[config.mk]
export PLATFORM = asap7
export DESIGN_NAME = diff_bus_tx
export DESIGN_NICKNAME = d
export VERILOG_FILES = /design/src/rtl/diff_bus_tx.sv
export SDC_FILE = /design/constraint.sdc
export NUM_CORES = 1
export LEC_CHECK = 0
export BUFFER_PORTS_ARGS = -buffer_cell BUFx2_ASAP7_75t_R
export CAP_MARGIN = 0
export CELL_PAD_IN_SITES_DETAIL_PLACEMENT = 1
export CELL_PAD_IN_SITES_GLOBAL_PLACEMENT = 1
export CORE_MARGIN = 1
export CORE_UTILIZATION = 47
export CORNER = TC
export CTS_CLUSTER_DIAMETER = 15
export DETAILED_ROUTE_END_ITERATION = 6
export PLACE_DENSITY_LB_ADDON = 0.1
export SETUP_SLACK_MARGIN = 30.0
export SLEW_MARGIN = 20
export SYNTH_ARGS = -nofsm -noshare
export SYNTH_HDL_FRONTEND = slang
export SYNTH_SLANG_ARGS = --single-unit
[constraint.sdc]
# times in ps, capacitances in fF
create_clock -name clk -period 360 [get_ports clk]
set_clock_uncertainty 5 [all_clocks]
set_input_delay 0 -clock clk [delete_from_list [all_inputs] [get_ports clk]]
set_output_delay 0 -clock clk [all_outputs]
set_load 1 [all_outputs]
[src/rtl/diff_bus_tx.sv]
// rtl/diff_bus_tx.sv - framed LSB-first differential line transmitter with programmable bit period
//
// Serializes bytes accepted over a valid/ready handshake onto a differential
// pair. Each frame is LEAD, START, DATA_W data bits, STOP and TAIL, and each
// part lasts one bit period of (div_q+1) clocks. A byte accepted in the last
// STOP cycle chains straight into START, so LEAD and TAIL are skipped. Between
// frames both legs are released so the receiver's regenerative load holds
// the last level.
//
// Ports:
//   clk       clock; all state changes on its rising edge
//   rst_n     asynchronous active-low reset
//   div       bit period minus one, sampled only on an accept from IDLE
//   in_data   byte to send
//   in_valid  in_data is valid
//   in_ready  byte taken on a cycle with in_valid && in_ready (combinational)
//   txp       positive leg drive level (registered)
//   txn       negative leg drive level (registered)
//   tx_oe     pad output enable for both legs (registered)
//   busy      high whenever the FSM is not IDLE (registered)

module diff_bus_tx #(
    parameter int DATA_W = 8,
    parameter int DIV_W  = 8
) (
    input  logic              clk,
    input  logic              rst_n,
    input  logic [DIV_W-1:0]  div,
    input  logic [DATA_W-1:0] in_data,
    input  logic              in_valid,
    output logic              in_ready,
    output logic              txp,
    output logic              txn,
    output logic              tx_oe,
    output logic              busy
);

    localparam int IDX_W = (DATA_W > 1) ? $clog2(DATA_W) : 1;
    localparam logic [IDX_W-1:0] LAST_IDX = IDX_W'(DATA_W - 1);

    typedef enum logic [2:0] {
        S_IDLE,
        S_LEAD,
        S_START,
        S_DATA,
        S_STOP,
        S_TAIL
    } state_t;

    state_t            state;
    state_t            state_nx;
    logic [DIV_W-1:0]  timer;
    logic [DIV_W-1:0]  timer_nx;
    logic [DIV_W-1:0]  div_q;
    logic [DIV_W-1:0]  div_q_nx;
    logic [IDX_W-1:0]  idx;
    logic [IDX_W-1:0]  idx_nx;
    logic [DATA_W-1:0] shreg;
    logic [DATA_W-1:0] shreg_nx;
    logic              txp_nx;
    logic              txn_nx;
    logic              oe_nx;
    logic              busy_nx;
    logic              period_end;
    logic              accept;

    // Last clock of the current bit period.
    assign period_end = (timer == div_q);

    // Ready only depends on registered state, never on in_valid, so there is
    // no combinational path from in_valid back to in_ready.
    assign in_ready = (state == S_IDLE) || ((state == S_STOP) && period_end);
    assign accept   = in_ready && in_valid;

    // Next-state logic for the FSM, bit timer, bit index and shift register.
    always_comb begin
        state_nx = state;
        timer_nx = timer;
        div_q_nx = div_q;
        idx_nx   = idx;
        shreg_nx = shreg;

        if (state == S_IDLE) begin
            timer_nx = '0;
            idx_nx   = '0;
            if (accept) begin
                state_nx = S_LEAD;
                // The period is latched only here; chained frames keep it.
                div_q_nx = div;
                shreg_nx = in_data;
            end
        end else if (!period_end) begin
            timer_nx = timer + 1'b1;
        end else begin
            timer_nx = '0;
            case (state)
                S_LEAD: begin
                    state_nx = S_START;
                end
                S_START: begin
                    state_nx = S_DATA;
                    idx_nx   = '0;
                end
                S_DATA: begin
                    if (idx == LAST_IDX) begin
                        state_nx = S_STOP;
                    end else begin
                        idx_nx   = idx + 1'b1;
                        // Bit 0 of the shift register is always the bit on the line.
                        shreg_nx = shreg >> 1;
                    end
                end
                S_STOP: begin
                    if (accept) begin
                        state_nx = S_START;
                        shreg_nx = in_data;
                    end else begin
                        state_nx = S_TAIL;
                    end
                end
                S_TAIL: begin
                    state_nx = S_IDLE;
                end
                default: begin
                    state_nx = S_IDLE;
                end
            endcase
        end
    end

    // Line symbol for the next state. Registering it alongside the state keeps
    // the pad drive glitch-free and aligned with the state it belongs to.
    always_comb begin
        oe_nx   = 1'b1;
        busy_nx = 1'b1;
        txp_nx  = 1'b1;
        case (state_nx)
            S_IDLE: begin
                oe_nx   = 1'b0;
                busy_nx = 1'b0;
                txp_nx  = 1'b0;
            end
            S_START: txp_nx = 1'b0;
            S_DATA:  txp_nx = shreg_nx[0];
            default: txp_nx = 1'b1;
        endcase
        // txn is the complement only while driving, so both legs are never high.
        txn_nx = oe_nx & ~txp_nx;
    end

    always_ff @(posedge clk or negedge rst_n) begin
        if (!rst_n) begin
            state <= S_IDLE;
            timer <= '0;
            div_q <= '0;
            idx   <= '0;
            shreg <= '0;
            txp   <= 1'b0;
            txn   <= 1'b0;
            tx_oe <= 1'b0;
            busy  <= 1'b0;
        end else begin
            state <= state_nx;
            timer <= timer_nx;
            div_q <= div_q_nx;
            idx   <= idx_nx;
            shreg <= shreg_nx;
            txp   <= txp_nx;
            txn   <= txn_nx;
            tx_oe <= oe_nx;
            busy  <= busy_nx;
        end
    end

endmodule

==> results of run 1 <==
==> worst register-to-register path: cells and delay by family (launching register included) <==
kind / cells / stage delay [ps]
DFF: 1 / 79
and+or+nand+nor: 3 / 128
xor gates and xnor gates: 1 / 34
AOI/OAI and AO/OA: 2 / 58
==> worst paths after layout <==
path                               start        to  slack [ps]
worst max-delay path            timer[3]    idx[1]          36
worst min-delay path              div[3]  div_q[3]           4
worst max register to register  timer[3]    idx[1]          36
worst min register to register    idx[1]    idx[1]          58
max in group asynchronous          rst_n  shreg[6]         310
min in group asynchronous          rst_n  timer[4]           7
==> registers in the layout, summed over array words and instances, names as in the netlist <==
register  cells
shreg         8
timer         8
txp           1
div_q         8
state         3
busy          1
idx           3
txn           1
==> per-stage QoR <==
step                hold WS (ps)  power [mW]
finish                      4.16       0.498
global route               0.299       0.516
CTS                         2.64       0.484
detailed placement          19.9       0.398
global placement            19.6       0.392
floorplan                  -26.2       0.368
==> synthesized netlist by cell type (3+ instances only) <==
library cell             count  share of area, %
DFFASRHQNx1_ASAP7_75t_R     33                49
INVx1_ASAP7_75t_R           18               3.1
AO21x1_ASAP7_75t_R          16               5.5
AND3x1_ASAP7_75t_R          11               3.8
NAND2x1_ASAP7_75t_R         10               3.4
NOR2x1_ASAP7_75t_R          10               3.4
XOR2x2_ASAP7_75t_R          10               6.3
OA21x2_ASAP7_75t_R           9               3.6
OR3x1_ASAP7_75t_R            8               2.7
AND2x2_ASAP7_75t_R           6               2.0
OAI21x1_ASAP7_75t_R          6               2.7
AO32x1_ASAP7_75t_R           5               2.3
BUFx2_ASAP7_75t_R            5               1.4
OR4x1_ASAP7_75t_R            4               1.6
AND4x1_ASAP7_75t_R           3               1.2
AO221x1_ASAP7_75t_R          3               1.7
OR2x2_ASAP7_75t_R            3               1.0
==> cell families (layout without fill, tap and decap cells) <==
kind of cell,after synthesis,in the layout
and+or+nand+nor,58,58
AOI/OAI and AO/OA,44,44
DFF,33,33
buffers and inverters,26,105
xor gates and xnor gates,10,10
other,1,33
==> per-layer routing <==
metal	part of all wire (%)	vias to the layer above	track usage, %
M7	0	-	0
M3	54	110	17.9
M2	35	1098	17.0
M5	2.4	0	1.95
M4	8.3	17	3.49
M6	0	0	0
M1	-	777	-
==> what timing repair did <==
action | 4_1_cts | 5_1_grt
resized for setup | 0 | 0
endpoints found under the setup margin | 1 | 3
setup buffers | 2 | 7
hold buffers | 43 | 1
endpoints found under the hold margin | 48 | 1
==> power breakdown <==
part | switching (mW) | internal [mW] | total [mW]
Combinational | 0.104 | 0.141 | 0.245
Clock | 0.0425 | 0.0184 | 0.0609
Sequential | 0.0334 | 0.159 | 0.192
Total | 0.180 | 0.318 | 0.498
==> final cells by class <==
type / instances / area [um2] / area share, %
well taps: 54 / 1.57 / 4.57
tie cells: 33 / 1.44 / 4.19
clock inverters: 3 / 0.262 / 0.762
flip-flops and latches: 33 / 12.5 / 36.3
clock buffers: 5 / 0.365 / 1.06
inverters: 18 / 0.787 / 2.29
repair buffers: 79 / 5.93 / 17.2
multi-input cells: 112 / 11.6 / 33.6
==> summary by stage, run 1 <==
Setup path
The kind of start point of the critical path is a register. The critical path capture point type is a register. The number of buffers and inverters on the critical path is 0. By instance count, the cell type seen most on the critical path is OR4x1_ASAP7_75t_R. Data on the critical path is required at its endpoint by roughly 390 ps. In this run the worst path has a maximum fanout of 9. The setup path with the least slack is of type reg -> reg. The worst register-to-register path has a depth of 6. The cell at the slowest stage of the critical path is DFFASRHQNx1_ASAP7_75t_R. Counting buffers and inverters, the worst setup path is 6 cells deep.

The signal on the critical path passes through XOR2x2 > OR4x1 > OR2x2 > AO221x1 > OR4x1 > OAI21x1. Grouping stages by cell kind, the critical path spends the most delay in simple AND/OR/NAND/NOR gates. The peak per-stage delay on the critical path is 79 ps. The data arrival time of the critical path is 354 ps.

Yosys
The average footprint of a synthesized cell is 0.149 um2. By area, the combinational part of the netlist is dominated by simple AND/OR/NAND/NOR gates. Summing the areas of all compound-gate instances in the mapped netlist gives 18.2% of the synthesized area. Summing the sequential cell areas from Yosys gives 48.8% of the chip area. Counting flops and latches in the post-synthesis netlist gives 33. Synthesis produced a netlist whose cell count is roughly 170.

The most common flop cell mapped by yosys is DFFASRHQNx1_ASAP7_75t_R. The number of synthesis warnings is 1. The synthesized netlist devotes 0% of its cell area to adder and majority cells.

Of the total synthesized cell area, the portion taken by AND, OR, NAND and NOR gates is around a fifth. The number of different library cells used by synthesis comes to 25. In the synthesized netlist the async set-or-reset flop fraction comes to 100%.

Summing every instance area after synthesis gives 25.7 um2. The xor and xnor area share after synthesis is under 10%.

Clocking
The buffer depth of the longest clock path is 2. The clock latency on the worst-skew pair is 55 ps. Buffers inserted during clock tree synthesis total 5. The clock-pin slew on the worst setup and hold paths is between 30 and 40 ps.

The H-tree was split into 2 levels. The TritonCTS clock tree is built. The number of clock sinks is 33. The buffer type at the clock tree root is BUFx2_ASAP7_75t_R.

Drt
After detailed routing, the total wire length is 578 um. Detailed routing placed a total of 48 um of wire on M4. Dividing the detail-routed via count by the number of cells gives just under 6.

The first TritonRoute pass finished after 3 iterations. Dividing the detail-routed wire length by the instance count gives 1.72 um. For this block, the via count after detailed routing is 2002. After the first detailed-routing iteration, the DRC count stood at 33. The routed design uses 313 um of M3 wire. In the routed design, unresolved DRC markers number 0.

The length of routed wiring on M2 is 201 um. The count of nets left with antenna violations once routing finished came out at 0.

GRT
Summed over all layers, the global routing overflow is 0. The first global-routing pass estimated 919 um of wire. The number of global-route vias before repair is roughly 2000. The maximum number of pins on one net before global-route repair is 34. Global routing used between 8 and 9% of the available tracks across all layers.

Finish
The ratio of cells with drive above 1 in the final layout is 41.7%. The post-route non-filler standard cell count is 337. The most common cell after layout, fill and taps aside is BUFx2_ASAP7_75t_R. In the layout the commonest cells are BUFx2_ASAP7_75t_R (72), DFFASRHQNx1_ASAP7_75t_R (33), TIEHIx1_ASAP7_75t_R (33), INVx1_ASAP7_75t_R (18), AO21x1_ASAP7_75t_R (16). The antenna cell count is 0. In the final design database the tool counted 301 nets. From synthesis to final layout, the design area changed by 34.3%. The final core area utilization is ~64%. The finished cells cover 34.5 um2. The total of fill cells in the finished design is 437.

STA
The remaining max-slew budget at the tightest pin is between 50% and 60%. The post-route setup TNS is 0 ps. The count of pins over their slew limit came to 0. The fmax is 3080 MHz. The minimum setup slack in the final design is 35.8 ps. The number of setup violations in the final report is 0. The worst path in the final design needs a cycle of 324 ps, including I/O delays and setup.

The number of hold violations in the final report is 0. For the pin with the worst max-slew slack, the measured transition is 142 ps. Setup repair after global routing left no endpoint under its margin. The final period utilization is 90.1%.

Floorplan
The total area inside the core boundary comes to 53.5 um2. The die is 9.39 um wide. After floorplanning, the core was divided into 27 placement rows. The starting utilization of the core area is 47.9%.

The die height is 9.39 um. The floorplan step defined a die boundary enclosing 88.2 um2. The boundary pin count is 24.

Placement
The routability congestion estimate is about 0.54. The final HPWL from detailed placement is 372 um. The placement-stage cell area is 29.8 um2. The worst-case setup slack after placement is between 30 and 40 ps. The number of buffers inserted by port buffering is 23.

The number of cells after detailed placement is 276.

Pwr
The static leakage is 24.3 nW. The worst-case IR drop observed on VDD is 0.00264 V. In this run the power density over the cells is 14400 nW/um2.

Run status
The flow ran to the end, and the final reports show no timing, DRC or antenna violations.

Run
Across the run, the number of max-cap violations was 0.

Worst hold path
The kind of path behind the tightest hold check is in -> reg. The worst hold path was traced through 5 stages.
Note: power is estimated with default switching activity, not from simulation.
==> inputs of run 2 (changes only) <==
==> constraint.sdc (replaced) <==
# times in ps, capacitances in fF
create_clock -name clk -period 325 [get_ports clk]
set_clock_uncertainty 5 [all_clocks]
set_input_delay 0 -clock clk [delete_from_list [all_inputs] [get_ports clk]]
set_output_delay 0 -clock clk [all_outputs]
set_load 1 [all_outputs]
==> run 2 against run 1 <==
Against the previous run:
- hold slack better by 0.72 ps
- sequential power increased by 10%
- clock power increased by 43%
- non-clock buffer count grew 28
- wire length is 41% higher
- global-route usage increased by 2.3 points
- largest cell class unchanged
- fmax rose by 3.8%
- largest power group unchanged
- power increased by 30%
- sequential share of layout area is 2.9 points lower
==> summary by stage, run 2 (same netlist as run 1, synthesis figures left out) <==
Pwr
The static leakage is 29.9 nW (+23%). The total design power came to 649 uW (+30%). The highest ir drop seen on vdd is 0.00333 V (+26%). The total power per unit cell area was 17300 nW/um2 (+20%).

Placement
The number of buffers inserted by port buffering came to 23 (unchanged). The routability congestion estimate is 0.547 (+1.1%). The final HPWL from detailed placement came to 392 um (+5.4%).

Finish
The largest registers in the layout are div_q x8, shreg x8, timer x8. The area growth from synthesis to layout is 46.0%. The area of all sequential standard cells came to 12.5 um2 (unchanged). The total of fill cells in the finished design is 446 (+2.1%).

Leaving out fill and tap cells, the most frequent cell in the layout is BUFx2_ASAP7_75t_R. The area used by multi-input combinational logic was 11.8 um2 (+2.1%). The final core area utilization is 70.0% (+5.6 points). The antenna cell count is 0 (unchanged). Leaving out fill and tap cells, the most frequent cells in the layout are BUFx2_ASAP7_75t_R (70), BUFx3_ASAP7_75t_R (41), DFFASRHQNx1_ASAP7_75t_R (33), TIEHIx1_ASAP7_75t_R (33), INVx1_ASAP7_75t_R (18). The final net count is 330 (+9.6%).

The ratio of cells with drive above 1 in the final layout came to 47.8% (+6.1 points).

Setup path
The required time reported for the critical path endpoint was 358 ps (-32 ps). The highest fanout seen on the critical path is 4 (-5). STA classifies the critical path startpoint as a register. The largest individual stage delay along the critical path comes from the cell DFFASRHQNx1_ASAP7_75t_R. The data arrival time of the critical path is 345 ps (-9 ps). The peak per-stage delay on the critical path is 74 ps (-5 ps). The critical path capture point type is a register.

The critical path goes through XOR2x2 > OR4x1 > NOR2x1 > BUFx3 > AND3x1 > OR3x1 > OR3x1. Among the stages of the critical path, the cell type that occurs most often is OR3x1_ASAP7_75t_R. The critical path is of the reg -> reg type.

STA
The number of setup violations in the final report is 0 (unchanged). The post-route setup TNS is 0 ps (unchanged). The final period utilization was 96.1% (+6.1 points). The slew of the pin with the lowest slew margin is 151 ps (+8.76 ps). The remaining max-slew budget at the tightest pin is 52.8% (-2.7 points).

The fmax came to 3200 MHz (+3.8%). The final critical path time including I/O delays and setup is 312 ps (-11.8 ps). The number of hold violations in the final report is 0 (unchanged). The count of pins over their slew limit was 0 (unchanged). Setup repair after global routing could not meet its margin everywhere.

Run status
The flow ran to the end, and the final reports show no timing, DRC or antenna violations.

Floorplan
The overall die area is 88.2 um2 (unchanged). The x dimension of the die came to 9.39 um (unchanged). The area of the core is 53.5 um2 (unchanged).

The site row count is 27 (unchanged). The boundary pin count is 24 (unchanged). The die height is 9.39 um (unchanged).

The starting utilization of the core area is 47.9% (unchanged).

Clocking
The number of CTS-inserted buffers is 5 (unchanged). The buffer type at the clock tree root is BUFx2_ASAP7_75t_R. The clock latency on the worst-skew pair is 55 ps (about the same).

The buffer depth of the longest clock path is 2 (unchanged). The number of clock sinks was 33 (unchanged). TritonCTS built the clock tree. The clock-pin slew on the worst setup and hold paths is 36 ps (about the same). The deepest level of the CTS H-tree was 2 (unchanged).

Drt
The via density per instance was 6.54 (+10%). The routed wire length per instance is 2.23 um (+30%). The number of nets with antenna violations after detailed routing was 0 (unchanged).

The detailed router's first-iteration violation count came to 61 (+85%). The total iterations of the first detailed-routing run came to 3 (unchanged). The final routed DRC violation total is 0 (unchanged). The total wire length is 817 um (+41%).

The total via count after detailed routing is 2393 (+20%).

GRT
The wire length of the first global-routing pass is 1140 um (+24%). The overall global routing resource usage is 10.6% (+2.3 points). The maximum number of pins on one net before global-route repair came to 34 (unchanged). The number of global-route vias before repair came to 2246 (+15%). The total congestion overflow was 0 (unchanged).

Worst hold path
The kind of path behind the tightest hold check is in -> reg.

Run
The total of max-cap violations is 0 (unchanged).
==> run 2: layer usage <==
layer / routed length, um / GRT usage [%] / vias up
M3: 434 / 23.7 / 199
M7: 0 / 0 / -
M4: 77 / 4.10 / 29
M5: 27 / 2.73 / 0
M6: 0 / 0 / 0
M1: - / - / 836
M2: 277 / 20.8 / 1329
==> run 2: cell type report <==
class                      instances  share of cell area (%)
clock buffer                       7                    1.99
inverter                          18                    2.10
multi-input combinational        113                    31.6
tap                               54                    4.20
tie                               33                    3.85
clock inverter                     1                   0.272
timing repair buffer             107                    22.6
sequential                        33                    33.4
==> run 2: repair_timing <==
action,4_1_cts,5_1_grt
hold buffers,43,0
pin swaps,7,17
endpoints found under the hold margin,48,0
endpoints found under the setup margin,14,15
resized for setup,3,1
setup buffers,19,13
gates cloned,1,0
==> run 2: worst max-delay path, delay by kind of cell, from the launching register on <==
family / cells / cell delay (ps)
xor gates and xnor gates: 1 / 33
and+or+nand+nor: 5 / 155
DFF: 1 / 74
buffers and inverters: 1 / 26
==> run 2: power by group <==
| part | internal (mW) | switching (mW) |
|---|---|---|
| Sequential | 0.176 | 0.0359 |
| Clock | 0.0407 | 0.0464 |
| Combinational | 0.202 | 0.148 |
==> run 2: path summary, 6_finish.rpt <==
kind	startpoint	to	slack, ps	depth (start not counted)
worst min register to register	idx[1]	idx[1]	58	1
worst max register to register	div_q[2]	busy	13	7
min in group asynchronous	rst_n	busy	8	4
worst max-delay path	div_q[2]	busy	13	7
worst min-delay path	div[3]	div_q[3]	5	5
max in group asynchronous	rst_n	idx[2]	272	4
==> run 2: stage by stage <==
| step | worst slack (ps) | hold WS [ps] | area (um2) | instances |
|---|---|---|---|---|
| 3_5_place_dp | 12.4 | 20.1 | 30.4 | 282 |
| 6_report | 12.6 | 4.88 | 37.5 | 366 |
| 5_1_grt | 5.45 | 1.17 | 37.5 | 366 |
| 4_1_cts | 21.4 | 4.87 | 36.3 | 353 |
| 2_1_floorplan | 7.14 | -26.2 | 27.1 | 204 |
| 3_3_place_gp | 19.8 | 19.7 | 30.4 | 282 |
==> inputs of run 3 (changes only) <==
--- a/config.mk
+++ b/config.mk
@@ -10,11 +10,12 @@
 export CELL_PAD_IN_SITES_DETAIL_PLACEMENT = 1
 export CELL_PAD_IN_SITES_GLOBAL_PLACEMENT = 1
 export CORE_MARGIN = 1
-export CORE_UTILIZATION = 47
+export CORE_UTILIZATION = 51
 export CORNER = TC
 export CTS_CLUSTER_DIAMETER = 15
 export DETAILED_ROUTE_END_ITERATION = 6
 export PLACE_DENSITY_LB_ADDON = 0.1
+export RECOVER_POWER = 25
 export SETUP_SLACK_MARGIN = 30.0
 export SLEW_MARGIN = 20
 export SYNTH_ARGS = -nofsm -noshare
==> constraint.sdc (replaced) <==
# times in ps, capacitances in fF
create_clock -name clk -period 380 [get_ports clk]
set_clock_uncertainty 5 [all_clocks]
set_input_delay 0 -clock clk [delete_from_list [all_inputs] [get_ports clk]]
set_output_delay 0 -clock clk [all_outputs]
set_load 1 [all_outputs]
==> run 3 against run 2 <==
Against the previous run:
- register-to-register slack improved by 31 ps
- die area is 6.2% lower
- combinational power is 33% lower
- utilization grew 2.0 points
- wire length shrank 11%
- via count is 8.1% lower
- clock-buffer cell count stayed put
- clock power down 29%
- power decreased by 25%
- final area is 9.0% lower
- cell count down 9.8%
==> summary by stage, run 3 (same netlist as run 1, synthesis figures left out) <==
Setup path
The critical path depth in cells came to 7 (unchanged). The worst setup path is of the reg -> reg kind. Among the stages of the critical path, the cell type that occurs most often is NOR2x1_ASAP7_75t_R. Broken down by cell family, the worst path's largest delay share belongs to simple AND/OR/NAND/NOR gates. The required time reported for the critical path endpoint is 425 ps (+67 ps). STA classifies the critical path startpoint as a register. The number of buffers and inverters on the critical path is 1 (unchanged). Walking the worst path, the cells encountered are XOR2x2 > OR4x1 > NOR2x1 > AND3x2 > NOR2x1 > AO221x1 > BUFx2. The highest fanout seen on the critical path is 6 (+2). The number of cells on the worst reg-to-reg path is 7 (unchanged). The data arrival time of the critical path is 382 ps (+36 ps).

The slowest stage of the critical path belongs to the cell DFFASRHQNx1_ASAP7_75t_R. The peak per-stage delay on the critical path came to 79 ps (+4 ps). The critical path capture point type is a register.

Floorplan
The starting utilization of the core area came to 54.2% (+6.2 points). The die height is 9.09 um (-3.2%). The overall die area is 82.7 um2 (-6.2%). The site row count is 25 (-7.4%). The boundary pin count came to 24 (unchanged). The area of the core is 47.4 um2 (-11%).

The x dimension of the die was 9.09 um (-3.2%).

Worst hold path
The path class of the tightest hold or removal check is in -> async.

GRT
The total congestion overflow is 0 (unchanged). The number of global-route vias before repair was 2165 (-3.6%). The maximum number of pins on one net before global-route repair is 34 (unchanged). The wire length of the first global-routing pass came to 1150 um (+0.26%). The overall global routing resource usage is 11.7% (+1.1 points).

Run status
The flow ran to the end, and the final reports show no timing, DRC or antenna violations.

Drt
The total wire length was 730 um (-11%). The final routed DRC violation total is 0 (unchanged). The via density per instance was 6.66 (+1.9%). The total via count after detailed routing is 2199 (-8.1%).

The number of nets with antenna violations after detailed routing is 0 (unchanged). The total iterations of the first detailed-routing run is 4 (+1). The detailed router's first-iteration violation count was 21 (-66%). The routed wire length per instance is 2.21 um (-0.90%).

Finish
The post-route non-filler standard cell count was 330 (-9.8%). Leaving out fill and tap cells, the most frequent cells in the layout are BUFx2_ASAP7_75t_R (76), DFFASRHQNx1_ASAP7_75t_R (33), TIEHIx1_ASAP7_75t_R (33), INVx1_ASAP7_75t_R (18), AO21x1_ASAP7_75t_R (16). The library cell used most frequently in the layout, excluding fill and tap cells, is BUFx2_ASAP7_75t_R. The total non-filler cell area in the finished layout is 34.1 um2 (-9.0%). The largest registers in the layout are div_q x8, shreg x8, timer x8. The antenna cell count came to 0 (unchanged). Relative to the synthesized area, the layout overhead comes to 32.9%. The ratio of cells with drive above 1 in the final layout came to 41.4% (-6.3 points). The final net count is 298 (-9.7%).

Pwr
The total power per unit cell area came to 14200 nW/um2 (-18%). The highest ir drop seen on vdd is 0.00264 V (-21%). The static leakage is 24.1 nW (-20%).

Clocking
The tree is rooted in a BUFx2_ASAP7_75t_R. The number of clock sinks was 33 (unchanged). The clock-pin slew on the worst setup and hold paths is 33 ps (-3 ps).

TritonCTS built the clock tree. The clock latency on the worst-skew pair is 52 ps (-3 ps). The deepest level of the CTS H-tree came to 2 (unchanged). The buffer depth of the longest clock path was 2 (unchanged).

The number of CTS-inserted buffers is 5 (unchanged).

STA
The hold slack was 8.45 ps (+3.57 ps). The post-route setup TNS is 0 ps (unchanged). The number of setup violations in the final report is 0 (unchanged).

The slew of the pin with the lowest slew margin is 151 ps (+0.247 ps). The count of pins over their slew limit came to 0 (unchanged). The fmax is 2970 MHz (-7.1%). Setup repair after global routing left no endpoint under its margin. The minimum setup slack in the final design is 43.5 ps (+31.0 ps). The number of hold violations in the final report is 0 (unchanged). The final critical path time including I/O delays and setup is 336 ps (+24.0 ps).

The final period utilization is 88.5% (-7.6 points). The remaining max-slew budget at the tightest pin is 52.7% (-0.077 points).

Placement
The number of buffers inserted by port buffering came to 23 (unchanged). The final HPWL from detailed placement is 372 um (-5.2%). The routability congestion estimate is 0.526 (-3.8%). The number of cells after detailed placement is 272 (-3.5%). The worst-case setup slack after placement came to 51.4 ps (+39.0 ps). The placement-stage cell area was 29.7 um2 (-2.1%).

Run
The total of max-cap violations was 0 (unchanged).
[run 3: cell count changes in the layout (fill, tap and decap cells not counted), sizes merged]
cell  change
BUF      -31
OR2       -1
[run 3: area by class of cell]
class | count | area (um2)
fillers | 396 | 13.3
well taps | 50 | 1.46
clock buffers | 7 | 0.612
tie cells | 33 | 1.44
multi-input cells | 112 | 11.6
inverters | 18 | 0.787
flip-flops and latches | 33 | 12.5
clock inverters | 1 | 0.0729
repair buffers | 76 | 5.63
[run 3: worst paths after layout]
path	end	from	slack [ps]
max	shreg[6]	timer[2]	44
min	div_q[5]	rst_n	8
max reg2reg	shreg[6]	timer[2]	44
min reg2reg	idx[1]	idx[1]	59
max in group asynchronous	shreg[5]	rst_n	325
min in group clk	div_q[7]	div[7]	10
[run 3: power breakdown]
part,internal [mW],switching (mW),leakage (nW)
logic,0.129,0.103,17.8
registers,0.150,0.0388,5.54
clock network,0.0258,0.0359,0.725
total,0.306,0.178,24.1
[run 3: repair_timing]
action                                 CTS  global route
setup endpoints to repair                0             4
setup buffers                            0             3
hold buffers                            47             0
gates resized for setup                  0             1
endpoints found under the hold margin   48             0
[run 3: per-stage QoR]
step | util [%] | power, mW
2_1_floorplan | - | 0.349
3_3_place_gp | 62.7 | 0.371
3_5_place_dp | 62.7 | 0.377
4_1_cts | 71.4 | 0.460
5_1_grt | 72.0 | 0.495
6_report | 72.0 | 0.484
[run 3: per-layer routing]
metal	vias up	global-route usage, %	routed length (um)
M6	0	0	0
M4	31	3.26	75
M3	182	27.3	403
M2	1215	22.9	231
M5	0	2.81	19
M1	771	-	-
M7	-	0	0
[run 3: worst reg2reg max path, stage delays in order (launching register included)]
cell and delay (ps):
DFFASRHQNx1_ASAP7_75t_R 79, XOR2x2_ASAP7_75t_R 37, OR4x1_ASAP7_75t_R 46, NOR2x1_ASAP7_75t_R 33
AND3x2_ASAP7_75t_R 49, NOR2x1_ASAP7_75t_R 31, AO221x1_ASAP7_75t_R 37, BUFx2_ASAP7_75t_R 20
